This design was run with modified .lib files in place of the original ASAP7 PDK's. Gate delays, capacitances and power were changed (see the excerpt below), so these are not the results of the original ASAP7. The PDK's .lef, .gds and wire RC files are unchanged.

[src/rtl/mem_stage_lsu.sv]
// Memory stage of the 5-stage pipeline: load/store unit over a req/ack data bus
// with alignment, sign extension, timeout abort and the MEM/WB pipeline register.
module mem_stage_lsu #(
  parameter int TIMEOUT = 16,
  parameter int CNT_W   = 5
) (
  input  logic        clk,
  input  logic        rst,
  input  logic [31:0] ALUResultM,
  input  logic [31:0] WriteDataM,
  input  logic [4:0]  RdM,
  input  logic [31:0] PCPlus4M,
  input  logic        ResultSrcM,
  input  logic        RegWriteM,
  input  logic        MemWriteM,
  input  logic [2:0]  Funct3M,
  output logic        dmem_req,
  output logic        dmem_we,
  output logic [31:0] dmem_addr,
  output logic [31:0] dmem_wdata,
  output logic [3:0]  dmem_be,
  input  logic        dmem_ack,
  input  logic [31:0] dmem_rdata,
  output logic        StallM,
  output logic        MisalignM,
  output logic        BusErrM,
  output logic [31:0] ALUResultW,
  output logic [31:0] ReadDataW,
  output logic [4:0]  RdW,
  output logic [31:0] PCPlus4W,
  output logic        ResultSrcW,
  output logic        RegWriteW
);

  typedef enum logic [1:0] {
    IDLE = 2'b00,
    BUSY = 2'b01,
    DONE = 2'b10
  } state_t;

  state_t r_state;
  state_t w_nextState;

  logic             w_memOp;
  logic             w_isByte;
  logic             w_isHalf;
  logic             w_unsigned;
  logic             w_misaligned;
  logic             w_issue;
  logic             w_timeout;
  logic [3:0]       w_be;
  logic [31:0]      w_wdata;
  logic [7:0]       w_byte;
  logic [15:0]      w_half;
  logic [31:0]      w_loadData;

  logic [CNT_W-1:0] r_cnt;
  logic             r_aborted;
  logic [31:0]      r_loadData;

  // Funct3 codes other than B/H/BU/HU fall into the word path.
  assign w_memOp      = ResultSrcM | MemWriteM;
  assign w_isByte     = (Funct3M[1:0] == 2'b00);
  assign w_isHalf     = (Funct3M[1:0] == 2'b01);
  assign w_unsigned   = Funct3M[2];
  assign w_misaligned = w_isHalf ? ALUResultM[0]
                                 : (!w_isByte && (ALUResultM[1:0] != 2'b00));
  assign w_issue      = w_memOp && !w_misaligned;
  assign w_timeout    = (TIMEOUT > 0) && (r_cnt == CNT_W'(TIMEOUT - 1));

  always_comb begin
    w_be    = 4'hF;
    w_wdata = WriteDataM;
    if (w_isByte) begin
      w_be    = 4'b0001 << ALUResultM[1:0];
      w_wdata = {4{WriteDataM[7:0]}};
    end else if (w_isHalf) begin
      w_be    = 4'b0011 << {ALUResultM[1], 1'b0};
      w_wdata = {2{WriteDataM[15:0]}};
    end
  end

  always_comb begin
    w_byte = dmem_rdata[7:0];
    case (ALUResultM[1:0])
      2'b00:   w_byte = dmem_rdata[7:0];
      2'b01:   w_byte = dmem_rdata[15:8];
      2'b10:   w_byte = dmem_rdata[23:16];
      default: w_byte = dmem_rdata[31:24];
    endcase
    w_half     = ALUResultM[1] ? dmem_rdata[31:16] : dmem_rdata[15:0];
    w_loadData = dmem_rdata;
    if (w_isByte) begin
      w_loadData = w_unsigned ? {24'b0, w_byte} : {{24{w_byte[7]}}, w_byte};
    end else if (w_isHalf) begin
      w_loadData = w_unsigned ? {16'b0, w_half} : {{16{w_half[15]}}, w_half};
    end
  end

  always_ff @(posedge clk or negedge rst) begin
    if (!rst) begin
      r_state <= IDLE;
    end else begin
      r_state <= w_nextState;
    end
  end

  always_comb begin
    w_nextState = r_state;
    StallM      = 1'b0;
    case (r_state)
      IDLE: begin
        if (w_issue) begin
          w_nextState = BUSY;
          StallM      = 1'b1;
        end
      end
      BUSY: begin
        StallM = 1'b1;
        if (dmem_ack || w_timeout) begin
          w_nextState = DONE;
        end
      end
      DONE:    w_nextState = IDLE;
      default: w_nextState = IDLE;
    endcase
  end

  // The EX/MEM inputs stay frozen by StallM until DONE, so DONE writes back
  // the same instruction that was issued.
  always_ff @(posedge clk or negedge rst) begin
    if (!rst) begin
      dmem_req   <= 1'b0;
      dmem_we    <= 1'b0;
      dmem_addr  <= 32'b0;
      dmem_wdata <= 32'b0;
      dmem_be    <= 4'b0;
      MisalignM  <= 1'b0;
      BusErrM    <= 1'b0;
      ALUResultW <= 32'b0;
      ReadDataW  <= 32'b0;
      RdW        <= 5'b0;
      PCPlus4W   <= 32'b0;
      ResultSrcW <= 1'b0;
      RegWriteW  <= 1'b0;
      r_cnt      <= '0;
      r_aborted  <= 1'b0;
      r_loadData <= 32'b0;
    end else begin
      MisalignM <= 1'b0;
      BusErrM   <= 1'b0;
      case (r_state)
        IDLE: begin
          if (w_issue) begin
            dmem_req   <= 1'b1;
            dmem_we    <= MemWriteM;
            dmem_addr  <= {ALUResultM[31:2], 2'b00};
            dmem_wdata <= w_wdata;
            dmem_be    <= w_be;
            r_cnt      <= '0;
            r_aborted  <= 1'b0;
            r_loadData <= 32'b0;
            RegWriteW  <= 1'b0;
          end else begin
            MisalignM  <= w_memOp;
            ALUResultW <= ALUResultM;
            ReadDataW  <= 32'b0;
            RdW        <= RdM;
            PCPlus4W   <= PCPlus4M;
            ResultSrcW <= ResultSrcM;
            RegWriteW  <= RegWriteM & ~w_memOp;
          end
        end
        BUSY: begin
          RegWriteW <= 1'b0;
          if (dmem_ack) begin
            dmem_req <= 1'b0;
            if (ResultSrcM) begin
              r_loadData <= w_loadData;
            end
          end else if (w_timeout) begin
            dmem_req  <= 1'b0;
            BusErrM   <= 1'b1;
            r_aborted <= 1'b1;
          end else begin
            r_cnt <= r_cnt + 1'b1;
          end
        end
        DONE: begin
          ALUResultW <= ALUResultM;
          ReadDataW  <= r_loadData;
          RdW        <= RdM;
          PCPlus4W   <= PCPlus4M;
          ResultSrcW <= ResultSrcM;
          RegWriteW  <= RegWriteM & ~r_aborted;
        end
        default: begin
          RegWriteW <= 1'b0;
        end
      endcase
    end
  end

endmodule

[config.mk]
export PLATFORM = asap7
export DESIGN_NAME = mem_stage_lsu
export DESIGN_NICKNAME = d
export VERILOG_FILES = /design/src/rtl/mem_stage_lsu.sv
export SDC_FILE = /design/constraint.sdc
export NUM_CORES = 1
export LEC_CHECK = 0
export ABC_AREA = 1
export BC_NLDM_LIB_FILES = /design/modified/asap7sc7p5t_AO_RVT_FF_nldm_211120.lib /design/modified/asap7sc7p5t_INVBUF_RVT_FF_nldm_220122.lib /design/modified/asap7sc7p5t_OA_RVT_FF_nldm_211120.lib /design/modified/asap7sc7p5t_SIMPLE_RVT_FF_nldm_211120.lib /design/modified/asap7sc7p5t_SEQ_RVT_FF_nldm_220123.lib
export BUFFER_PORTS_ARGS = -buffer_cell BUFx4_ASAP7_75t_R
export CORE_ASPECT_RATIO = 0.9
export CORE_MARGIN = 2
export CORE_UTILIZATION = 55
export CORNER = BC
export DETAILED_ROUTE_END_ITERATION = 6
export PLACE_DENSITY = 0.84
export SLEW_MARGIN = 25
export SYNTH_ARGS = -nofsm -noshare
export SYNTH_HDL_FRONTEND = slang
export SYNTH_SLANG_ARGS = --single-unit
[constraint.sdc]
# times in ps, capacitances in fF
create_clock -name clk -period 144 [get_ports clk]
set_input_delay 28.8 -clock clk [delete_from_list [all_inputs] [get_ports clk]]
set_output_delay 28.8 -clock clk [all_outputs]
set_load 2 [all_outputs]
[asap7_excerpts/config.mk]
# Excerpt of asap7/config.mk
# A value set with ?= is a default, which the design's own settings replace.
export DONT_USE_CELLS          = *x1p*_ASAP7* *xp*_ASAP7*
export DONT_USE_CELLS          += SDF* ICG*
export IO_PLACER_H             ?= M4
export IO_PLACER_V             ?= M5
export MIN_ROUTING_LAYER       ?= M2
export MIN_CLK_ROUTING_LAYER   ?= M4
export MAX_ROUTING_LAYER       ?= M7
[asap7_excerpts/tech.lef]
# Excerpt of asap7/lef/asap7_tech_1x_201209.lef
LAYER M2
  TYPE ROUTING ;
  DIRECTION HORIZONTAL ;
  WIDTH 0.018 ;
  PITCH 0.045 0.036 ;
END M2
LAYER M3
  TYPE ROUTING ;
  DIRECTION VERTICAL ;
  PITCH 0.036 ;
  WIDTH 0.018 ;
END M3
LAYER M4
  TYPE ROUTING ;
  DIRECTION HORIZONTAL ;
  PITCH 0.048 ;
  WIDTH 0.024 ;
END M4
LAYER M5
  TYPE ROUTING ;
  DIRECTION VERTICAL ;
  PITCH 0.048 ;
  WIDTH 0.024 ;
END M5
LAYER M6
  TYPE ROUTING ;
  DIRECTION HORIZONTAL ;
  PITCH 0.064 ;
  WIDTH 0.032 ;
END M6
LAYER M7
  TYPE ROUTING ;
  DIRECTION VERTICAL ;
  PITCH 0.064 ;
  WIDTH 0.032 ;
  TYPE ROUTING ;
  DIRECTION VERTICAL ;
END M7
# Excerpt of asap7/lef/asap7sc7p5t_28_R_1x_220121a.lef
SITE asap7sc7p5t
  CLASS CORE ;
  SIZE 0.054 BY 0.270 ;
END asap7sc7p5t
[asap7_excerpts/setRC.tcl]
# Excerpt of asap7/setRC.tcl
# kohm/um and fF/um, for estimates until the routed wires are extracted.
set_layer_rc -layer M2 -resistance 4.62311E-02 -capacitance 1.84542E-01
set_layer_rc -layer M3 -resistance 3.63251E-02 -capacitance 1.53955E-01
set_layer_rc -layer M4 -resistance 2.03083E-02 -capacitance 1.89434E-01
set_layer_rc -layer M5 -resistance 1.93005E-02 -capacitance 1.71593E-01
set_layer_rc -layer M6 -resistance 1.18619E-02 -capacitance 1.76146E-01
set_layer_rc -layer M7 -resistance 1.25311E-02 -capacitance 1.47030E-01
set_wire_rc -signal -resistance 3.23151E-02 -capacitance 1.73323E-01
set_wire_rc -clock -resistance 5.13971E-02 -capacitance 1.44549E-01
[asap7_excerpts/modified/cells.lib]
/* Modified .lib (not the original ASAP7 values) */
/* Excerpt of the modified library that the flow read. Cells: for some kinds of gate, the type with
   the most total area after synthesis (run 1). It also covers part of the worst setup path after
   synthesis (run 1). Delay tables are given for some arcs of that path, cut to the rows and columns
   near its slews and loads. The other tables are samples, cut to their first index points. All
   files have the units and conditions of the first. Other cells, attributes and tables are omitted.
   */
/* /design/modified/asap7sc7p5t_AO_RVT_FF_nldm_211120.lib (modified) */
library (asap7sc7p5t_AO_RVT_FF_nldm_211120) {
  delay_model : table_lookup;
  capacitive_load_unit (1,ff);
  leakage_power_unit : "1pW";
  time_unit : "1ps";
  voltage_unit : "1V";
  input_threshold_pct_fall : 50;
  input_threshold_pct_rise : 50;
  nom_voltage : 0.77;
  output_threshold_pct_fall : 50;
  output_threshold_pct_rise : 50;
  slew_lower_threshold_pct_fall : 10;
  slew_lower_threshold_pct_rise : 10;
  slew_upper_threshold_pct_fall : 90;
  slew_upper_threshold_pct_rise : 90;
  lu_table_template (delay_template_7x7_x1) {
    variable_1 : input_net_transition;
    variable_2 : total_output_net_capacitance;
  }
  cell (AO21x1_ASAP7_75t_R) {
    area : 0.08748;
    leakage_power () {
      value : 56.5904;
    }
    pin (Y) {
      direction : output;
      function : "(A1 * A2) + (B)";
      timing () {
        related_pin : "A1";
        timing_sense : positive_unate;
        timing_type : combinational;
        cell_rise (delay_template_7x7_x1) {
          index_1 ("5, 10, 20");
          index_2 ("0.72, 1.44");
          values ( \
            "8.24469, 9.76565", \
            "8.83174, 10.3552", \
            "9.80371, 11.355" \
          );
        }
      }
    }
    pin (A1) {
      direction : input;
      capacitance : 0.520807;
    }
    pin (A2) {
      direction : input;
      capacitance : 0.532705;
    }
    pin (B) {
      direction : input;
      capacitance : 0.532949;
    }
  }
}
/* /design/modified/asap7sc7p5t_INVBUF_RVT_FF_nldm_220122.lib (modified) */
library (asap7sc7p5t_INVBUF_RVT_FF_nldm_211120) {
  lu_table_template (delay_template_7x7_x1) {
    variable_1 : input_net_transition;
    variable_2 : total_output_net_capacitance;
  }
  power_lut_template (power_template_7x7_x1) {
    variable_1 : input_transition_time;
    variable_2 : total_output_net_capacitance;
  }
  cell (BUFx2_ASAP7_75t_R) {
    area : 0.0729;
    leakage_power () {
      value : 77.411;
    }
    pin (Y) {
      direction : output;
      function : "A";
    }
    pin (A) {
      direction : input;
      capacitance : 0.455863;
    }
  }
  cell (BUFx3_ASAP7_75t_R) {
    area : 0.08748;
    pin (Y) {
      direction : output;
      function : "A";
      timing () {
        related_pin : "A";
        timing_sense : positive_unate;
        timing_type : combinational;
        cell_fall (delay_template_7x7_x1) {
          index_1 ("5, 10");
          index_2 ("5.76, 11.52");
          values ( \
            "10.5613, 13.6319", \
            "11.5907, 14.6624" \
          );
        }
      }
    }
    pin (A) {
      direction : input;
      capacitance : 0.547875;
    }
  }
  cell (INVx1_ASAP7_75t_R) {
    area : 0.04374;
    leakage_power () {
      value : 28.0499;
    }
    pin (Y) {
      direction : output;
      function : "!A";
      internal_power () {
        related_pin : "A";
        rise_power (power_template_7x7_x1) {
          index_1 ("5, 10, 20");
          index_2 ("0.72, 1.44, 2.88");
          values ( \
            "0.12333, 0.127019, 0.130045", \
            "0.118746, 0.120966, 0.123212", \
            "0.120347, 0.121214, 0.121938" \
          );
        }
      }
    }
    pin (A) {
      direction : input;
      capacitance : 0.711065;
    }
  }
  cell (INVx2_ASAP7_75t_R) {
    area : 0.05832;
    pin (Y) {
      direction : output;
      function : "!A";
      timing () {
        related_pin : "A";
        timing_sense : negative_unate;
        timing_type : combinational;
        cell_fall (delay_template_7x7_x1) {
          index_1 ("10, 20");
          index_2 ("2.88, 5.76");
          values ( \
            "5.8522, 8.47902", \
            "7.48269, 10.7548" \
          );
        }
      }
    }
    pin (A) {
      direction : input;
      capacitance : 1.37327;
    }
  }
  cell (INVx3_ASAP7_75t_R) {
    area : 0.0729;
    pin (Y) {
      direction : output;
      function : "!A";
      timing () {
        related_pin : "A";
        timing_sense : negative_unate;
        timing_type : combinational;
        cell_fall (delay_template_7x7_x1) {
          index_1 ("5, 10, 20");
          index_2 ("1.44, 2.88, 5.76");
          values ( \
            "2.99892, 3.91961, 5.63383", \
            "3.71122, 4.9199, 6.83919", \
            "4.6046, 6.26014, 8.79274" \
          );
        }
      }
    }
    pin (A) {
      direction : input;
      capacitance : 2.03783;
    }
  }
}
/* /design/modified/asap7sc7p5t_OA_RVT_FF_nldm_211120.lib (modified) */
library (asap7sc7p5t_OA_RVT_FF_nldm_211120) {
  lu_table_template (delay_template_7x7_x1) {
    variable_1 : input_net_transition;
    variable_2 : total_output_net_capacitance;
  }
  cell (OAI21x1_ASAP7_75t_R) {
    area : 0.11664;
    leakage_power () {
      value : 56.7763;
    }
    pin (Y) {
      direction : output;
      function : "(!A1 * !A2) + (!B)";
      timing () {
        related_pin : "A1";
        timing_sense : negative_unate;
        timing_type : combinational;
        cell_rise (delay_template_7x7_x1) {
          index_1 ("5, 10, 20");
          index_2 ("0.72, 1.44, 2.88");
          values ( \
            "6.93793, 8.68144, 12.0548", \
            "8.30786, 10.024, 13.4077", \
            "10.5941, 12.7168, 16.3413" \
          );
        }
      }
    }
    pin (A1) {
      direction : input;
      capacitance : 1.1029;
    }
    pin (A2) {
      direction : input;
      capacitance : 0.960239;
    }
    pin (B) {
      direction : input;
      capacitance : 1.22721;
    }
  }
}
/* /design/modified/asap7sc7p5t_SIMPLE_RVT_FF_nldm_211120.lib (modified) */
library (asap7sc7p5t_SIMPLE_RVT_FF_nldm_250407) {
  lu_table_template (delay_template_7x7) {
    variable_1 : input_net_transition;
    variable_2 : total_output_net_capacitance;
  }
  power_lut_template (power_template_7x7) {
    variable_1 : input_transition_time;
    variable_2 : total_output_net_capacitance;
  }
  cell (AND2x2_ASAP7_75t_R) {
    area : 0.08748;
    cell_leakage_power : 73.1116;
    leakage_power () {
      value : 73.1116;
    }
    pin (Y) {
      direction : output;
      function : "(A * B)";
      timing () {
        related_pin : "A";
        timing_sense : positive_unate;
        timing_type : combinational;
        cell_rise (delay_template_7x7) {
          index_1 ("5, 10, 20");
          index_2 ("1.44, 2.88, 5.76");
          values ( \
            "11.1414, 13.0492, 16.3401", \
            "11.8851, 13.791, 17.0776", \
            "13.2123, 15.1283, 18.4246" \
          );
        }
      }
    }
    pin (A) {
      direction : input;
      capacitance : 0.503319;
    }
    pin (B) {
      direction : input;
      capacitance : 0.51354;
    }
  }
  cell (NAND2x1_ASAP7_75t_R) {
    area : 0.08748;
    cell_leakage_power : 35.7812;
    leakage_power () {
      value : 35.7812;
    }
    pin (Y) {
      direction : output;
      function : "(!A) + (!B)";
      internal_power () {
        related_pin : "B";
        rise_power (power_template_7x7) {
          index_1 ("5, 10");
          index_2 ("0.72, 1.44");
          values ( \
            "0.277121, 0.302983", \
            "0.252751, 0.275189" \
          );
        }
      }
    }
    pin (A) {
      direction : input;
      capacitance : 0.895553;
    }
    pin (B) {
      direction : input;
      capacitance : 0.896856;
    }
  }
  cell (NAND3x1_ASAP7_75t_R) {
    area : 0.16038;
    pin (Y) {
      direction : output;
      function : "(!A) + (!B) + (!C)";
      timing () {
        related_pin : "A";
        timing_sense : negative_unate;
        timing_type : combinational;
        cell_fall (delay_template_7x7) {
          index_1 ("5, 10");
          index_2 ("0.72, 1.44");
          values ( \
            "3.22332, 4.12129", \
            "3.90055, 4.95674" \
          );
        }
      }
    }
    pin (A) {
      direction : input;
      capacitance : 1.17916;
    }
    pin (B) {
      direction : input;
      capacitance : 1.14703;
    }
    pin (C) {
      direction : input;
      capacitance : 1.10673;
    }
  }
  cell (NOR2x2_ASAP7_75t_R) {
    area : 0.1458;
    cell_leakage_power : 66.0588;
    leakage_power () {
      value : 66.0588;
    }
    pin (Y) {
      direction : output;
      function : "(!A * !B)";
      timing () {
        related_pin : "A";
        timing_sense : negative_unate;
        timing_type : combinational;
        cell_rise (delay_template_7x7) {
          index_1 ("5, 10, 20");
          index_2 ("1.44, 2.88, 5.76");
          values ( \
            "6.8297, 8.7579, 12.5229", \
            "8.0315, 10.0268, 13.8147", \
            "9.58337, 11.9701, 16.1739" \
          );
        }
      }
    }
    pin (A) {
      direction : input;
      capacitance : 1.93965;
    }
    pin (B) {
      direction : input;
      capacitance : 2.04845;
    }
  }
  cell (OR2x2_ASAP7_75t_R) {
    area : 0.08748;
    cell_leakage_power : 50.1955;
    leakage_power () {
      value : 50.1955;
    }
    pin (Y) {
      direction : output;
      function : "(A) + (B)";
      timing () {
        related_pin : "A";
        timing_sense : positive_unate;
        timing_type : combinational;
        cell_rise (delay_template_7x7) {
          index_1 ("5, 10");
          index_2 ("1.44, 2.88");
          values ( \
            "10.4271, 12.1465", \
            "11.5664, 13.2813" \
          );
        }
      }
    }
    pin (A) {
      direction : input;
      capacitance : 0.470778;
    }
    pin (B) {
      direction : input;
      capacitance : 0.469074;
    }
  }
  cell (TIEHIx1_ASAP7_75t_R) {
    area : 0.04374;
    cell_leakage_power : 0.527556;
    leakage_power () {
      value : 0.527556;
    }
    pin (H) {
      direction : output;
      function : "1";
    }
  }
}
/* /design/modified/asap7sc7p5t_SEQ_RVT_FF_nldm_220123.lib (modified) */
library (asap7sc7p5t_SEQ_RVT_FF_nldm_220123) {
  lu_table_template (delay_template_7x7) {
    variable_1 : input_net_transition;
    variable_2 : total_output_net_capacitance;
  }
  power_lut_template (passive_power_template_7x1) {
    variable_1 : input_transition_time;
  }
  cell (DFFASRHQNx1_ASAP7_75t_R) {
    area : 0.37908;
    leakage_power () {
      value : 173.511;
    }
    pin (QN) {
      direction : output;
      function : "IQN";
      timing () {
        related_pin : "CLK";
        timing_sense : non_unate;
        timing_type : rising_edge;
        cell_rise (delay_template_7x7) {
          index_1 ("5, 10, 20");
          index_2 ("0.72, 1.44, 2.88");
          values ( \
            "20.6886, 22.6664, 25.931", \
            "21.537, 23.5206, 26.7867", \
            "23.0534, 25.0372, 28.303" \
          );
        }
      }
    }
    pin (CLK) {
      direction : input;
      capacitance : 0.457868;
      internal_power () {
        when : "(!D * !RESETN * !SETN * !QN)";
        rise_power (passive_power_template_7x1) {
          index_1 ("5, 10");
          values ( \
            "0.32112, 0.316474" \
          );
        }
      }
    }
    pin (D) {
      direction : input;
      capacitance : 0.56732;
    }
    pin (RESETN) {
      direction : input;
      capacitance : 0.730647;
    }
    pin (SETN) {
      direction : input;
      capacitance : 1.05966;
    }
    ff (IQN,IQNN) {
      clear : "!SETN";
      clocked_on : "CLK";
      next_state : "!D";
      preset : "!RESETN";
    }
  }
}
(results with the modified .lib)
# Yosys cells after proc, flatten, opt, wreduce, memory -nomap -nowiden
# Index checks and enable logic that the tools add are counted.
[word_totals] register_bits=213 inputBits=142 out_inout_bits=176 word_cells=107
[classes] addsub=1 n_eq_ne=15 shifts=2 muxes=49 bitwise=5 reduce_logical=18
[op_table] op="two-way mux 32 bit" n=12
[op_table] op="one-hot mux 32 bit (2 select lines)" n=4
[op_table] op="one-hot mux 8 bit (3 select lines)" n=1
[op_table] op="two-way mux 5 bit" n=4
[op_table] op="one-hot mux 5 bit (2 select lines)" n=2
[op_table] op="two-way mux 16 bit" n=1
[op_table] op="!= test 2 bit (second input constant)" n=8
[op_table] op="two-way mux 1 bit" n=15
[op_table] op="AND reduction 4 bit" n=3
[op_table] op="one-hot mux 1 bit (2 select lines)" n=5
[op_table] op="two-way mux 4 bit" n=2
[op_table] op="equality test 2 x 1 -> 1 bit (second input constant)" n=3
[op_table] op="logical NOT 2 bit" n=3
[op_table] op="AND reduction 2 bit" n=3
[op_table] op="nonzero test 2 bit" n=3
[op_table] op="adder 5 x 1 -> 5 bit (second input constant)" n=1
[op_table] op="equality test 5 x 4 -> 1 bit (second input constant)" n=1
[op_table] op="equality test 2 bit (second input constant)" n=2
[op_table] op="two-way mux 2 bit" n=2
[op_table] op="one-hot mux 2 bit (2 select lines)" n=1
[op_table] op="<< shifter 1 x 2 -> 4 bit (first input constant)" n=1
[op_table] op="<< shifter 2 x 2 -> 4 bit (first input constant)" n=1
[op_table] op="!= test 3 bit (second input constant)" n=1
[op_table] op="AND reduction 3 bit" n=1
[op_table] op="6 further kinds" n=10

# Logic depth before layout (Yosys ltp)
# Gate-level depths: netlist (run 1).
[logic_depth] word_depth=8 ltp_mapped=12 mapped_depth_nobuf=10

# Least setup slack after synthesis (run 1)
# No wires, ideal clock.
[synth_path] kind="in2reg" start="input port Funct3M[1]" end="register r_loadData[10]" setup_time_ps=8.1 arrival_time_ps=106.9 required_time_ps=135.9 path_slack_ps=29.0 stages=12 n_path_buf=2 path_cell_list="BUFx6f -> INVx3 -> NAND2x1 -> INVx2 -> NAND2x1 -> INVx1 -> BUFx3 -> NAND2x1 -> NAND3x1 -> NAND2x1 -> NAND2x1 -> NAND2x1"
[synth_between] elab_chain_len=8 word_cells_on_any_way=14 cone_classes="2 x eq/ne; 6 x mux; 6 x reduce/logical"
[synth_rtl] element="start: declaration" line="16" rtl="input logic [2:0] Funct3M,"
[synth_rtl] element="logical NOT 2 bit" line="63" rtl="assign w_isByte = (Funct3M[1:0] == 2'b00);"
[synth_rtl] element="logical NOT 1 bit" line="67" rtl=": (!w_isByte && (ALUResultM[1:0] != 2'b00));"
[synth_rtl] element="logical AND 1 bit" line="67"
[synth_rtl] element="two-way mux 1 bit" line="66" rtl="assign w_misaligned = w_isHalf ? ALUResultM[0]"
[synth_rtl] element="logical NOT 1 bit" line="68" rtl="assign w_issue = w_memOp && !w_misaligned;"
[synth_rtl] element="logical AND 1 bit" line="68"
[synth_rtl] element="!= test 2 bit (no source line)"
[synth_rtl] element="AND reduction 4 bit (no source line)"
[synth_rtl] element="end signal: assignment" line="179" rtl="r_loadData <= w_loadData;"
[synth_rtl] element="end: declaration" line="59" rtl="logic [31:0] r_loadData;"
# Several ways; a longest one is shown, not always the timed one. The select of a mux whose other input is x is not followed.
# A chain may end at the register's enable or synchronous reset.

# Final worst setup path (run 1)
[layout_path] start="register r_state[0]" end="output port StallM"
[layout_between] elab_chain_len=2 word_cells_on_any_way=3 cone_classes="1 x eq/ne; 1 x mux; 1 x reduce/logical"
[layout_rtl] element="start: declaration" line="41" rtl="state_t r_state;"
[layout_rtl] element="start signal: assignment" line="104" rtl="r_state <= w_nextState;"
[layout_rtl] element="equality test 2 x 1 -> 1 bit / logical NOT 2 bit (equally long branches)" line="111" rtl="case (r_state)"
[layout_rtl] element="one-hot mux 1 bit (2 select lines) *" line="111"
[layout_rtl] element="end: declaration" line="24" rtl="output logic StallM,"
# Mark *: on every way between the ends. The rest lies on a longest branch, timed or not.

# Cells and area after synthesis (run 1), for the excerpt's cell types
[synth_cell_usage] cell_type="DFFASRHQNx1" n=213 area_um2=80.744
[synth_cell_usage] cell_type="NAND2x1" n=299 area_um2=26.157
[synth_cell_usage] cell_type="INVx1" n=322 area_um2=14.084
[synth_cell_usage] cell_type="AO21x1" n=103 area_um2=9.010
[synth_cell_usage] cell_type="OAI21x1" n=75 area_um2=8.748
[synth_cell_usage] cell_type="AND2x2" n=69 area_um2=6.036
[synth_cell_usage] cell_type="NAND3x1" n=24 area_um2=3.849
[synth_cell_usage] cell_type="BUFx2" n=35 area_um2=2.552
[synth_cell_usage] cell_type="BUFx3" n=11 area_um2=0.962
[synth_cell_usage] cell_type="OR2x2" n=4 area_um2=0.350
[synth_cell_usage] cell_type="INVx3" n=4 area_um2=0.292
[synth_cell_usage] cell_type="NOR2x2" n=2 area_um2=0.292
[synth_cell_usage] cell_type="INVx2" n=4 area_um2=0.233
[synth_cell_usage] cell_type="TIEHIx1" n=1 area_um2=0.044
[synth_cell_usage] cell_type="other types (12)" n=101 area_um2=13.559
[synth_cell_usage] cell_type="all cells" n=1267 area_um2=166.912

# Slew, load and delay along the worst setup path after synthesis (run 1)
# No wires, ideal clock.
[synth_launch] kind="in2reg" input_arrival_ps=28.8
[synth_path_arcs] cell_type="BUFx6f" pins="A to Y" edge_in_out="rise to rise" input_transition_ps=0.0 load_fF=9.39 cell_delay_ps=8.4
[synth_path_arcs] cell_type="INVx3" pins="A to Y" edge_in_out="rise to fall" input_transition_ps=8.1 load_fF=5.01 cell_delay_ps=5.9
[synth_path_arcs] cell_type="NAND2x1" pins="B to Y" edge_in_out="fall to rise" input_transition_ps=7.8 load_fF=2.42 cell_delay_ps=7.1
[synth_path_arcs] cell_type="INVx2" pins="A to Y" edge_in_out="rise to fall" input_transition_ps=11.4 load_fF=3.92 cell_delay_ps=7.1
[synth_path_arcs] cell_type="NAND2x1" pins="B to Y" edge_in_out="fall to rise" input_transition_ps=9.1 load_fF=3.04 cell_delay_ps=8.4
[synth_path_arcs] cell_type="INVx1" pins="A to Y" edge_in_out="rise to fall" input_transition_ps=13.9 load_fF=1.44 cell_delay_ps=6.7
[synth_path_arcs] cell_type="BUFx3" pins="A to Y" edge_in_out="fall to fall" input_transition_ps=8.1 load_fF=8.97 cell_delay_ps=12.9
[synth_path_arcs] cell_type="NAND2x1" pins="B to Y" edge_in_out="fall to rise" input_transition_ps=11.4 load_fF=1.18 cell_delay_ps=5.7
[synth_path_arcs] cell_type="NAND3x1" pins="A to Y" edge_in_out="rise to fall" input_transition_ps=7.1 load_fF=0.87 cell_delay_ps=3.7
[synth_path_arcs] cell_type="NAND2x1" pins="A to Y" edge_in_out="fall to rise" input_transition_ps=5.9 load_fF=0.90 cell_delay_ps=5.1
[synth_path_arcs] cell_type="NAND2x1" pins="B to Y" edge_in_out="rise to fall" input_transition_ps=6.3 load_fF=0.90 cell_delay_ps=3.5
[synth_path_arcs] cell_type="NAND2x1" pins="B to Y" edge_in_out="fall to rise" input_transition_ps=5.2 load_fF=0.57 cell_delay_ps=3.5
[synth_path_end] arrival_time_ps=106.9 required_time_ps=135.9 path_slack_ps=29.0

(results with the modified .lib)
==> summary.md, run 1 <==
| Metric | Value |
|---|---|
| Lkg Pwr | `86.7 nW` |
| Worst slack at placement | `14.1 ps` |
| Fill cells | `1418` |
| Max Fclk | `7.31 GHz` |
| Max Root-Sink Buffers | `3` |
| GR Util M2 | `0.242` |
| Max IR drop VDD | `19400 uV` |
| Layout cell share with drive strength beyond 1 | `0.308` |
| Crit path launch type | `flop` |
| H-tree depth | `1` |
| Vias/cell | `6.36` |
| Seq pwr share | `0.318` |
| M2 WL | `1450 um` |
| Outcome | `completed` |
| Dpl cell area | `210 um2` |
| Post-placement cell count | `1891` |
| Power per standard cell area | `49400 mW/mm2` |
| Psw | `3.98 mW` |
| Gr busiest metal | `M2` |
| GRT M3 Usage | `0.213` |
| Final HPWL from detailed placement | `3260 um` |
| Min cycle time layout | `137 ps` |
| CP Class | `reg -> out` |
| Vias in the first global route | `11931` |
| WL final | `4340 um` |
| Internal | `7.06 mW` |
| Crit path DAT | `108 ps` |
| Die width | `22.4 um` |
| Routability Congestion | `0.591` |
| I/O Pins | `318` |
| Die area | `459 um2` |
| Crit-path max FO | `5` |
| Largest net degree at the start of global routing | `44` |
| Most frequent cells in the layout | `331 x BUFx4, 322 x INVx1, 299 x NAND2x1, 213 x DFFASRHQNx1, 213 x TIEHIx1` |
| Remaining Overflow, GRT | `0` |
| Synth area leader | `DFFASRHQNx1` |
| Combinational share of power | `0.513` |
| Number of antenna diodes | `0` |
| Clk Latency, worst-skew pair | `45 ps` |
| Commonest non-fill, non-tap cell in the layout | `BUFx4` |
| Final Worst Setup Slack | `7.14 ps` |
| Worst EP required | `115 ps` |
| Detailed Routing Iterations Pass 1 | `4` |
| Hold Vio Cnt, Final | `0` |
| Initial drt markers | `225` |
| Synth cell types | `26` |
| M4 WL post-DR | `671 um` |
| Register area | `80.7 um2` |
| Final Cell Area | `223 um2` |
| CTS sink cnt | `213` |
| CP Capture Type | `output port` |
| Clock root buffer master | `BUFx4` |
| Cells after Synth | `1267` |
| Core region area | `297 um2` |
| Worst Skew | `2.98 ps` |
| Layout net count | `2027` |
| Via count | `12880` |
| RSZ-0062 raised after global routing | `no` |
| TritonCTS Buffers | `29` |
| Multi-input logic area | `65.4 um2` |
| GRT Total Usage | `0.110` |
| Drt wl/cell | `2.14 um` |
| Synth Area per Inst | `0.132 um2` |
| Post-route setup TNS | `0 ps` |
| M4 Track Usage GR | `0.0571` |
| Post-route ant nets | `0` |
| Synth Warn # | `1` |
| Sequential area share after synthesis | `0.484` |
| Clock-pin slew on the worst setup and hold paths | `7 ps` |
| Max Slew Vio Count | `0` |
| DIE HEIGHT | `20.5 um` |
| Mapped Area | `167 um2` |
| Max Cap Viol | `0` |
| Final setup violating endpoints | `0` |
| Synth-to-layout area growth | `33.8%` |
| DRC Markers | `0` |
| CTS tree | `done` |
| Largest cells by area after synthesis | `DFFASRHQNx1 48%, NAND2x1 16%, INVx1 8.4%` |
| Worst-margin pin slew | `75.0 ps` |
| Final cycle utilization of the critical path | `0.950` |
| Clk pwr share | `0.170` |
| Min-delay worst type | `in -> async` |
| First-pass GRT wire length | `6590 um` |
| Standard-cell rows | `60` |
| Initial Utilization | `0.563` |
| Non-filler cells in the finished layout | `2025` |
| I/O Buffers | `315` |
| Yosys reg bits | `213` |
| Relative slew slack | `0.766` |
| DR WL M3 | `1990 um` |
| Top-area cell type share of the netlist area | `0.484` |
| Sw Ratio | `0.361` |
| Total power draw | `11.0 mW` |
## through the flow
stage / hold WS [ps] / util
after floorplan: 19.3 / -
after global placement: 22.0 / 0.709
after detailed placement: 22.2 / 0.709
after CTS: 0.258 / 0.752
after global routing: 0.670 / 0.753
final: 2.20 / 0.753
## cell families (layout without fill, tap and decap cells)
logic type	after synthesis	count (layout)	synth area share
other	2	215	0.000524
AND/OR/NAND/NOR	407	407	0.226
flip-flops	213	213	0.484
buffers and inverters	394	819	0.124
AO/OA/AOI/OAI	251	251	0.165
## state kept, by name (all words and copies together), names as in the netlist
name / flops
ALUResultW: 32
PCPlus4W: 32
ReadDataW: 32
dmem_wdata: 32
r_loadData: 32
dmem_addr: 30
RdW: 5
r_cnt: 5
dmem_be: 4
r_state: 2
BusErrM: 1
MisalignM: 1
RegWriteW: 1
ResultSrcW: 1
dmem_req: 1
dmem_we: 1
r_aborted: 1
## routing by layer
layer,vias to the layer above,share of wire
M4,210,0.15
M6,0,0
M2,6835,0.33
M3,1055,0.46
M5,0,0.051
M1,4780,-
M7,-,0
## what timing repair did
action,4_1_cts,5_1_grt
gates resized for setup,0,0
hold buffers,79,1
pin swaps,0,1
endpoints found under the hold margin,139,1
setup buffers,2,1
endpoints found under the setup margin,1,1
## worst paths after layout
check,cells after the start,from,to,slack (ps)
worst max-delay path,5,r_state[0]$_DFFE_PN0P_,StallM,7
worst max register to register,8,r_state[0]$_DFFE_PN0P_,r_loadData[18]$_DFFE_PN0P_,20
max in group asynchronous,3,rst,dmem_addr[9]$_DFFE_PN0P_,91
min in group clk,5,dmem_rdata[22],r_loadData[22]$_DFFE_PN0P_,3
worst min register to register,1,r_aborted$_DFFE_PN0P_,r_aborted$_DFFE_PN0P_,22
worst min-delay path,2,rst,r_loadData[24]$_DFFE_PN0P_,2
## power by group through the flow
stage / Sequential, mW / Clock (mW) / Combinational (mW)
final: 3.51 / 1.87 / 5.66
after global routing: 3.54 / 1.96 / 5.93
after CTS: 3.50 / 1.89 / 5.67
after detailed placement: 3.54 / 0 / 5.56
after global placement: 3.52 / 0 / 5.50
after floorplan: 3.49 / 0 / 3.68
## final cells by class
class                      instances  area share
clock buffer                      48      0.0308
clock inverter                     3    0.000979
inverter                         330      0.0654
multi-input combinational        658       0.293
sequential                       213       0.362
tap                              120      0.0157
tie                              215      0.0421
timing repair buffer             438       0.191
## cells in the mapped netlist (all sizes together)
cell type  number
INV           330
NAND2         303
DFFASRHQN     213
AO21          103
OAI21          75
AND2           69
BUF            64
AO22           33
AOI22          24
NAND3          24
AOI21          16
NOR2            4
OR2             4
AND3            1
NOR3            1
OR4             1
TIEHI           1
TIELO           1
## worst max-delay path: stages, from the launching register on
cell and delay, ps:
DFFASRHQNx1 23, BUFx3 11, INVx2 5, NAND2x2 6, NAND2x1 7, BUFx4 12
Note: power is estimated with default switching activity, not from simulation.
==> run 2, diff against run 1 <==
--- a/config.mk
+++ b/config.mk
@@ -6,12 +6,14 @@
 export NUM_CORES = 1
 export LEC_CHECK = 0
 export ABC_AREA = 1
+export ABC_CLOCK_PERIOD_IN_PS = 144
 export BC_NLDM_LIB_FILES = /design/modified/asap7sc7p5t_AO_RVT_FF_nldm_211120.lib /design/modified/asap7sc7p5t_INVBUF_RVT_FF_nldm_220122.lib /design/modified/asap7sc7p5t_OA_RVT_FF_nldm_211120.lib /design/modified/asap7sc7p5t_SIMPLE_RVT_FF_nldm_211120.lib /design/modified/asap7sc7p5t_SEQ_RVT_FF_nldm_220123.lib
 export BUFFER_PORTS_ARGS = -buffer_cell BUFx4_ASAP7_75t_R
 export CORE_ASPECT_RATIO = 0.9
 export CORE_MARGIN = 2
 export CORE_UTILIZATION = 55
 export CORNER = BC
+export CTS_BUF_LIST = BUFx4_ASAP7_75t_R
 export DETAILED_ROUTE_END_ITERATION = 6
 export PLACE_DENSITY = 0.84
 export SLEW_MARGIN = 25
(results with the modified .lib)
==> run 2 against run 1 <==
  * Worst hold slack better by 0.18 ps
  * Clock skew is 1.0 ps lower
  * Combinational power hardly changed
  * Global-route usage is 0.18 points lower
  * Routed wire length is 0.44% lower
  * Sequential cell count stayed put
==> summary.md, run 2 (same netlist as run 1, synthesis figures left out) <==
| Metric | Value |
|---|---|
| WL final | `4320 um (-0.44%)` |
| Clock-pin slew on the worst setup and hold paths | `7 ps (about the same)` |
| TritonCTS Buffers | `43 (+48%)` |
| GRT Total Usage | `0.109 (-0.00184)` |
| Die area | `459 um2 (unchanged)` |
| Layout net count | `2036 (+0.44%)` |
| Min cycle time layout | `134 ps (-2.62 ps)` |
| DR WL M3 | `1970 um (-1.2%)` |
| I/O Pins | `318 (unchanged)` |
| Max IR drop VDD | `19600 uV (+1.1%)` |
| I/O Buffers | `315 (unchanged)` |
| Remaining Overflow, GRT | `0 (unchanged)` |
| Hold Vio Cnt, Final | `0 (unchanged)` |
| Commonest non-fill, non-tap cell in the layout | `BUFx4` |
| Worst-margin pin slew | `77.3 ps (+2.29 ps)` |
| Crit-path max FO | `5 (unchanged)` |
| CTS tree | `done` |
| Final HPWL from detailed placement | `3260 um (unchanged)` |
| Post-route ant nets | `0 (unchanged)` |
| Detailed Routing Iterations Pass 1 | `4 (unchanged)` |
| Largest net degree at the start of global routing | `44 (unchanged)` |
| Buf/Inv on CP | `3 (unchanged)` |
| CP Capture Type | `output port` |
| Vias/cell | `6.35 (-0.24%)` |
| Min-delay worst type | `in -> reg` |
| Outcome | `completed` |
| Total power draw | `10.8 mW (-2.5%)` |
| Slowest stage delay, CP | `24 ps (about the same)` |
| Initial drt markers | `218 (-3.1%)` |
| Critical path, cell by cell | `BUFx3 -> INVx2 -> NAND2x2 -> NAND2x1 -> BUFx4` |
| Synth-to-layout area growth | `32.9%` |
| Via count | `12887 (+0.054%)` |
| Standard-cell rows | `60 (unchanged)` |
| Max Cap Viol | `0 (unchanged)` |
| CP top delay family | `buffers and inverters` |
| Lkg Pwr | `85.1 nW (-1.8%)` |
| Clk Latency, worst-skew pair | `40 ps (-4 ps)` |
| Max Fclk | `7.45 GHz (+2.0%)` |
| Layout cell share with drive strength beyond 1 | `0.308 (about the same)` |
| Final setup violating endpoints | `0 (unchanged)` |
| RSZ-0062 raised after global routing | `no` |
| Post-cts gate resize count | `0 (unchanged)` |
| Drt wl/cell | `2.13 um (-0.73%)` |
| Max Slew Vio Count | `0 (unchanged)` |
| DIE HEIGHT | `20.5 um (unchanged)` |
| Clock root buffer master | `BUFx4` |
| Hold Slack | `2.38 ps (+0.178 ps)` |
| CP Class | `reg -> out` |
| CTS sink cnt | `213 (unchanged)` |
| Post-route setup TNS | `0 ps (unchanged)` |
| Crit path DAT | `105 ps (-3 ps)` |
| DRC Markers | `0 (unchanged)` |
| Worst EP required | `115 ps (about the same)` |
| Multi-input logic area | `65.4 um2 (unchanged)` |
| M4 WL post-DR | `680 um (+1.3%)` |
| Fill cells | `1468 (+3.5%)` |
| Final cycle utilization of the critical path | `0.932 (-0.0182)` |
| Register area | `80.7 um2 (unchanged)` |
| H-tree depth | `2 (+1)` |
| M2 WL | `1450 um (about the same)` |
| Max Root-Sink Buffers | `3 (unchanged)` |
| Relative slew slack | `0.759 (-0.00716)` |
| Initial Utilization | `0.563 (unchanged)` |
| Most frequent cells in the layout | `370 x BUFx4, 326 x INVx1, 299 x NAND2x1, 213 x DFFASRHQNx1, 213 x TIEHIx1` |
| Worst Skew | `1.94 ps (-1.04 ps)` |
| Number of antenna diodes | `0 (unchanged)` |
| Die width | `22.4 um (unchanged)` |
| Core region area | `297 um2 (unchanged)` |
| First-pass GRT wire length | `6470 um (-1.9%)` |
| Routability Congestion | `0.591 (unchanged)` |
| CP max-delay cell | `DFFASRHQNx1` |
| Crit path launch type | `flop` |
| Vias in the first global route | `11735 (-1.6%)` |
| Power per standard cell area | `48500 mW/mm2 (-1.9%)` |
==> run 2: changes by cell type in the layout (fill, tap and decap cells not counted), sizes merged <==
cell,previous run,this run
INV,333,337
BUF,486,488
==> run 2: path summary, 6_finish.rpt <==
path                                        start                          to  slack, ps  cells past startpoint
max                        r_state[0]$_DFFE_PN0P_                      StallM         10                      5
min                                 WriteDataM[7]   dmem_wdata[7]$_DFFE_PN0P_          2                      2
max reg2reg                r_state[0]$_DFFE_PN0P_  r_loadData[25]$_DFFE_PN0P_         20                      8
min reg2reg                 r_aborted$_DFFE_PN0P_       r_aborted$_DFFE_PN0P_         22                      1
max in group asynchronous                     rst   dmem_addr[19]$_DFFE_PN0P_         87                      3
min in group asynchronous                     rst  r_loadData[24]$_DFFE_PN0P_          6                      2
==> run 2: metal layers <==
layer,global-route usage,share of wire,vias up
M1,-,-,4795
M2,0.240,0.34,6825
M3,0.203,0.46,1054
M4,0.0593,0.16,211
M5,0.0342,0.050,2
M6,0,0,0
M7,0,0,-
==> run 2: final cells by class <==
cell class	count	share of cell area
multi-input combinational	658	0.295
tap	120	0.0158
clock buffer	55	0.0253
inverter	330	0.0659
sequential	213	0.364
timing repair buffer	433	0.190
tie	215	0.0424
clock inverter	7	0.00158
==> run 2: repair_timing <==
item	4_1_cts	5_1_grt
setup buffers	2	1
hold buffers	48	27
endpoints found under the hold margin	58	34
setup endpoints to repair	1	1
pin swaps	0	1
==> run 2: stage by stage <==
step                      cell area (um2)   util  setup slack [ps]  instances
final                                 222  0.748              9.76       2031
after global routing                  222  0.748              4.60       2031
after CTS                             220  0.741              3.17       2003
after detailed placement              210  0.709              14.1       1891
after global placement                210  0.709              15.1       1891
after floorplan                       176      -              29.0       1480
==> run 2: power breakdown <==
group          switching [mW]  internal, mW
Clock                   0.728         0.878
Combinational            2.94          2.71
Sequential              0.294          3.21
Total                    3.96          6.80
==> run 3, diff against run 2 <==
--- a/config.mk
+++ b/config.mk
@@ -5,7 +5,6 @@
 export SDC_FILE = /design/constraint.sdc
 export NUM_CORES = 1
 export LEC_CHECK = 0
-export ABC_AREA = 1
 export ABC_CLOCK_PERIOD_IN_PS = 144
 export BC_NLDM_LIB_FILES = /design/modified/asap7sc7p5t_AO_RVT_FF_nldm_211120.lib /design/modified/asap7sc7p5t_INVBUF_RVT_FF_nldm_220122.lib /design/modified/asap7sc7p5t_OA_RVT_FF_nldm_211120.lib /design/modified/asap7sc7p5t_SIMPLE_RVT_FF_nldm_211120.lib /design/modified/asap7sc7p5t_SEQ_RVT_FF_nldm_220123.lib
 export BUFFER_PORTS_ARGS = -buffer_cell BUFx4_ASAP7_75t_R
@@ -15,7 +14,7 @@
 export CORNER = BC
 export CTS_BUF_LIST = BUFx4_ASAP7_75t_R
 export DETAILED_ROUTE_END_ITERATION = 6
-export PLACE_DENSITY = 0.84
+export PLACE_DENSITY = 0.85
 export SLEW_MARGIN = 25
 export SYNTH_ARGS = -nofsm -noshare
 export SYNTH_HDL_FRONTEND = slang
(results with the modified .lib)
==> run 3 against run 2 <==
  * Clock skew increased by 1.5 ps
  * Total power decreased by 0.13%
  * Final cell count decreased by 10%
  * Maximum frequency decreased by 3.4%
  * Synthesized cell count decreased by 13%
  * Register-to-register slack improved by 3 ps
  * Via count increased by 3.1%
  * Sequential cell count unchanged
  * Critical path type unchanged
  * Largest cell class unchanged
==> summary.md, run 3 <==
| Metric | Value |
|---|---|
| Remaining Overflow, GRT | `0 (unchanged)` |
| Synth cell types | `30 (+15%)` |
| Mapped Area | `154 um2 (-7.9%)` |
| CP max-delay cell | `DFFASRHQNx1` |
| Clock root buffer master | `BUFx4` |
| Top-area cell type share of the netlist area | `0.525 (+0.0415)` |
| Final setup violating endpoints | `0 (unchanged)` |
| Drt wl/cell | `2.62 um (+23%)` |
| Clock-pin slew on the worst setup and hold paths | `8 ps (about the same)` |
| WL final | `4770 um (+10%)` |
| Relative slew slack | `0.721 (-0.0377)` |
| Post-route ant nets | `0 (unchanged)` |
| Max Fclk | `7.20 GHz (-3.4%)` |
| Number of antenna diodes | `0 (unchanged)` |
| Clk Latency, worst-skew pair | `42 ps (about the same)` |
| Worst R2R End | `dmem_wdata[30]$_DFFE_PN0P_` |
| Layout net count | `1825 (-10%)` |
| Max Cap Viol | `0 (unchanged)` |
| R2R setup slack | `23 ps (+3 ps)` |
| Power per standard cell area | `52000 mW/mm2 (+7.2%)` |
| Psw | `3.69 mW (-6.8%)` |
| TritonCTS Buffers | `42 (-2.3%)` |
| Yosys reg bits | `213 (unchanged)` |
| CTS sink cnt | `213 (unchanged)` |
| Sequential area share after synthesis | `0.525 (+0.0415)` |
| CTS tree | `done` |
| Buf/Inv on CP | `2 (-1)` |
| H-tree depth | `2 (unchanged)` |
| RSZ-0062 raised after global routing | `no` |
| Most instantiated cells after synthesis | `225 x INVx1, 213 x DFFASRHQNx1, 143 x AO21x1` |
| Most frequent cells in the layout | `374 x BUFx4, 229 x INVx1, 213 x DFFASRHQNx1, 213 x TIEHIx1, 143 x AO21x1` |
| Core region area | `275 um2 (-7.3%)` |
| Max Root-Sink Buffers | `3 (unchanged)` |
| Worst EP required | `115 ps (about the same)` |
| Slowest stage delay, CP | `27 ps (+4 ps)` |
| Max IR drop VDD | `15200 uV (-22%)` |
| Largest cells by area after synthesis | `DFFASRHQNx1 53%, AO21x1 8.1%, INVx1 6.4%` |
| Min cycle time layout | `139 ps (+4.71 ps)` |
| Synth-to-layout area growth | `34.4%` |
| Worst Skew | `3.41 ps (+1.47 ps)` |
| Synth Area per Inst | `0.139 um2 (+5.5%)` |
| Crit path DAT | `110 ps (+5 ps)` |
| Outcome | `completed` |
| DRC Markers | `0 (unchanged)` |
| Clk pwr share | `0.159 (+0.010)` |
| Die area | `429 um2 (-6.4%)` |
| Initial drt markers | `484 (+120%)` |
| Detailed Routing Iterations Pass 1 | `4 (unchanged)` |
| First-pass GRT wire length | `6590 um (+1.8%)` |
| Final HPWL from detailed placement | `3370 um (+3.3%)` |
| Critical path, cell by cell | `INVx2 -> AND2x4 -> AO21x1 -> BUFx4f` |
| R2r startpoint | `r_state[0]$_DFFE_PN0P_` |
| Final cycle utilization of the critical path | `0.965 (+0.0327)` |
| WP depth | `4 (-1)` |
| Combinational share of power | `0.498 (-0.027)` |
| Worst-margin pin slew | `89.3 ps (+12.1 ps)` |
| Min-delay worst type | `in -> reg` |
| Die width | `21.6 um (-3.3%)` |
| DIE HEIGHT | `19.9 um (-3.2%)` |
| Largest net degree at the start of global routing | `42 (-4.5%)` |
| CP top delay family | `flip-flops` |
| Max Slew Vio Count | `0 (unchanged)` |
| Most common cell in the synthesized netlist | `INVx1` |
| I/O Pins | `318 (unchanged)` |
| Hold Vio Cnt, Final | `0 (unchanged)` |
| Crit path launch type | `flop` |
| Initial Utilization | `0.559 (-0.00347)` |
| Sw Ratio | `0.344 (-0.0246)` |
| Layout cell share with drive strength beyond 1 | `0.389 (+0.0809)` |
| Commonest non-fill, non-tap cell in the layout | `BUFx4` |
| Worst reg-to-reg path cell count | `6 (-2)` |
| Synth Warn # | `1 (unchanged)` |
| CP Capture Type | `output port` |
| Seq pwr share | `0.343 (+0.017)` |
| Crit-path max FO | `4 (-1)` |
| Post-route setup TNS | `0 ps (unchanged)` |
| Main synth FF type | `DFFASRHQNx1` |
| CP Class | `reg -> out` |
| Vias in the first global route | `11317 (-3.6%)` |
| Lkg Pwr | `84.6 nW (-0.60%)` |
| Worst Setup EP | `StallM` |
| Synth async-reset ratio | `1.00 (unchanged)` |
| Via count | `13289 (+3.1%)` |
| Routability Congestion | `0.600 (+1.5%)` |
| Vias/cell | `7.29 (+15%)` |
| Internal | `7.05 mW (+3.8%)` |
| GRT Total Usage | `0.121 (+0.0128)` |
| Cells after Synth | `1106 (-13%)` |
| Hold Slack | `2.48 ps (+0.105 ps)` |
| Standard-cell rows | `58 (-3.3%)` |
| I/O Buffers | `315 (unchanged)` |
| Synth area leader | `DFFASRHQNx1` |
| Worst Setup SP | `r_state[0]$_DFFE_PN0P_` |
## run 3: cell count changes after synthesis, moves of 24 or more
| cell | change |
|---|---|
| OAI21x1 | -71 |
| INVx1 | -97 |
| AND2x2 | +24 |
| BUFx2 | +69 |
| AND3x1 | +52 |
| NAND3x1 | -24 |
| AO21x1 | +40 |
| AO32x1 | +70 |
| OA211x2 | +29 |
| NAND2x1 | -259 |
## run 3: cell type report
type / instances / area (um2)
Clock buffer: 60 / 6.12
Clock inverter: 7 / 0.335
Fill cell: 1252 / 68.3
Inverter: 225 / 9.86
Multi-Input combinational cell: 533 / 52.3
Sequential cell: 213 / 80.7
Tap cell: 116 / 3.38
Tie cell: 215 / 9.40
Timing Repair Buffer: 453 / 44.4
## run 3: kinds of logic after synthesis
| kind of cell | Yosys count | synth area share |
|---|---|---|
| buf+inv | 358 | 0.135 |
| flops | 213 | 0.525 |
| compound gates | 316 | 0.215 |
| simple gates | 217 | 0.125 |
| other cells | 2 | 0.000569 |
## run 3: what timing repair did
action                                  CTS  global route
endpoints found under the hold margin    35            35
setup buffers                             2             6
hold buffers                             32            35
endpoints found under the setup margin    1             1
pin swaps                                 0             1
resized for setup                         2             2
## run 3: power groups by stage
| stage | logic (mW) | clock network (mW) | registers (mW) |
|---|---|---|---|
| final | 5.35 | 1.71 | 3.69 |
| after global routing | 5.54 | 1.78 | 3.72 |
| after CTS | 5.21 | 1.69 | 3.66 |
| after detailed placement | 5.16 | 0 | 3.69 |
| after global placement | 5.09 | 0 | 3.67 |
| after floorplan | 3.27 | 0 | 3.64 |
## run 3: per-stage QoR
stage           util  cell area, um2  total power, mW  setup WS (ps)  instances
4_1_cts        0.740             203             10.6           1.66       1781
6_report       0.752             207             10.7           5.04       1822
3_5_place_dp   0.707             194             8.85           8.38       1680
2_1_floorplan      -             163             6.91           15.1       1319
5_1_grt        0.752             207             11.0          0.557       1822
3_3_place_gp   0.707             194             8.77           8.59       1680
## run 3: worst min-delay path by stage
| stage | from | to | depth (start not counted) |
|---|---|---|---|
| 2_1_floorplan | rst | ALUResultW[0]$_DFFE_PN0P_ | 0 |
| 4_1_cts | ALUResultM[27] | ALUResultW[27]$_DFFE_PN0P_ | 2 |
| 5_1_grt | ALUResultM[31] | ALUResultW[31]$_DFFE_PN0P_ | 2 |
| 3_3_place_gp | dmem_wdata[23]$_DFFE_PN0P_ | dmem_wdata[23]$_DFFE_PN0P_ | 1 |
| 6_report | ALUResultM[19] | ALUResultW[19]$_DFFE_PN0P_ | 2 |
| 3_5_place_dp | dmem_wdata[18]$_DFFE_PN0P_ | dmem_wdata[18]$_DFFE_PN0P_ | 1 |
## run 3: metal layers
| metal | GRT usage | routed length (um) | vias to the layer above |
|---|---|---|---|
| M6 | 0 | 0 | 0 |
| M2 | 0.265 | 1390 | 6937 |
| M7 | 0 | 0 | - |
| M3 | 0.238 | 2280 | 1562 |
| M4 | 0.0602 | 841 | 266 |
| M5 | 0.0348 | 258 | 2 |
| M1 | - | - | 4522 |
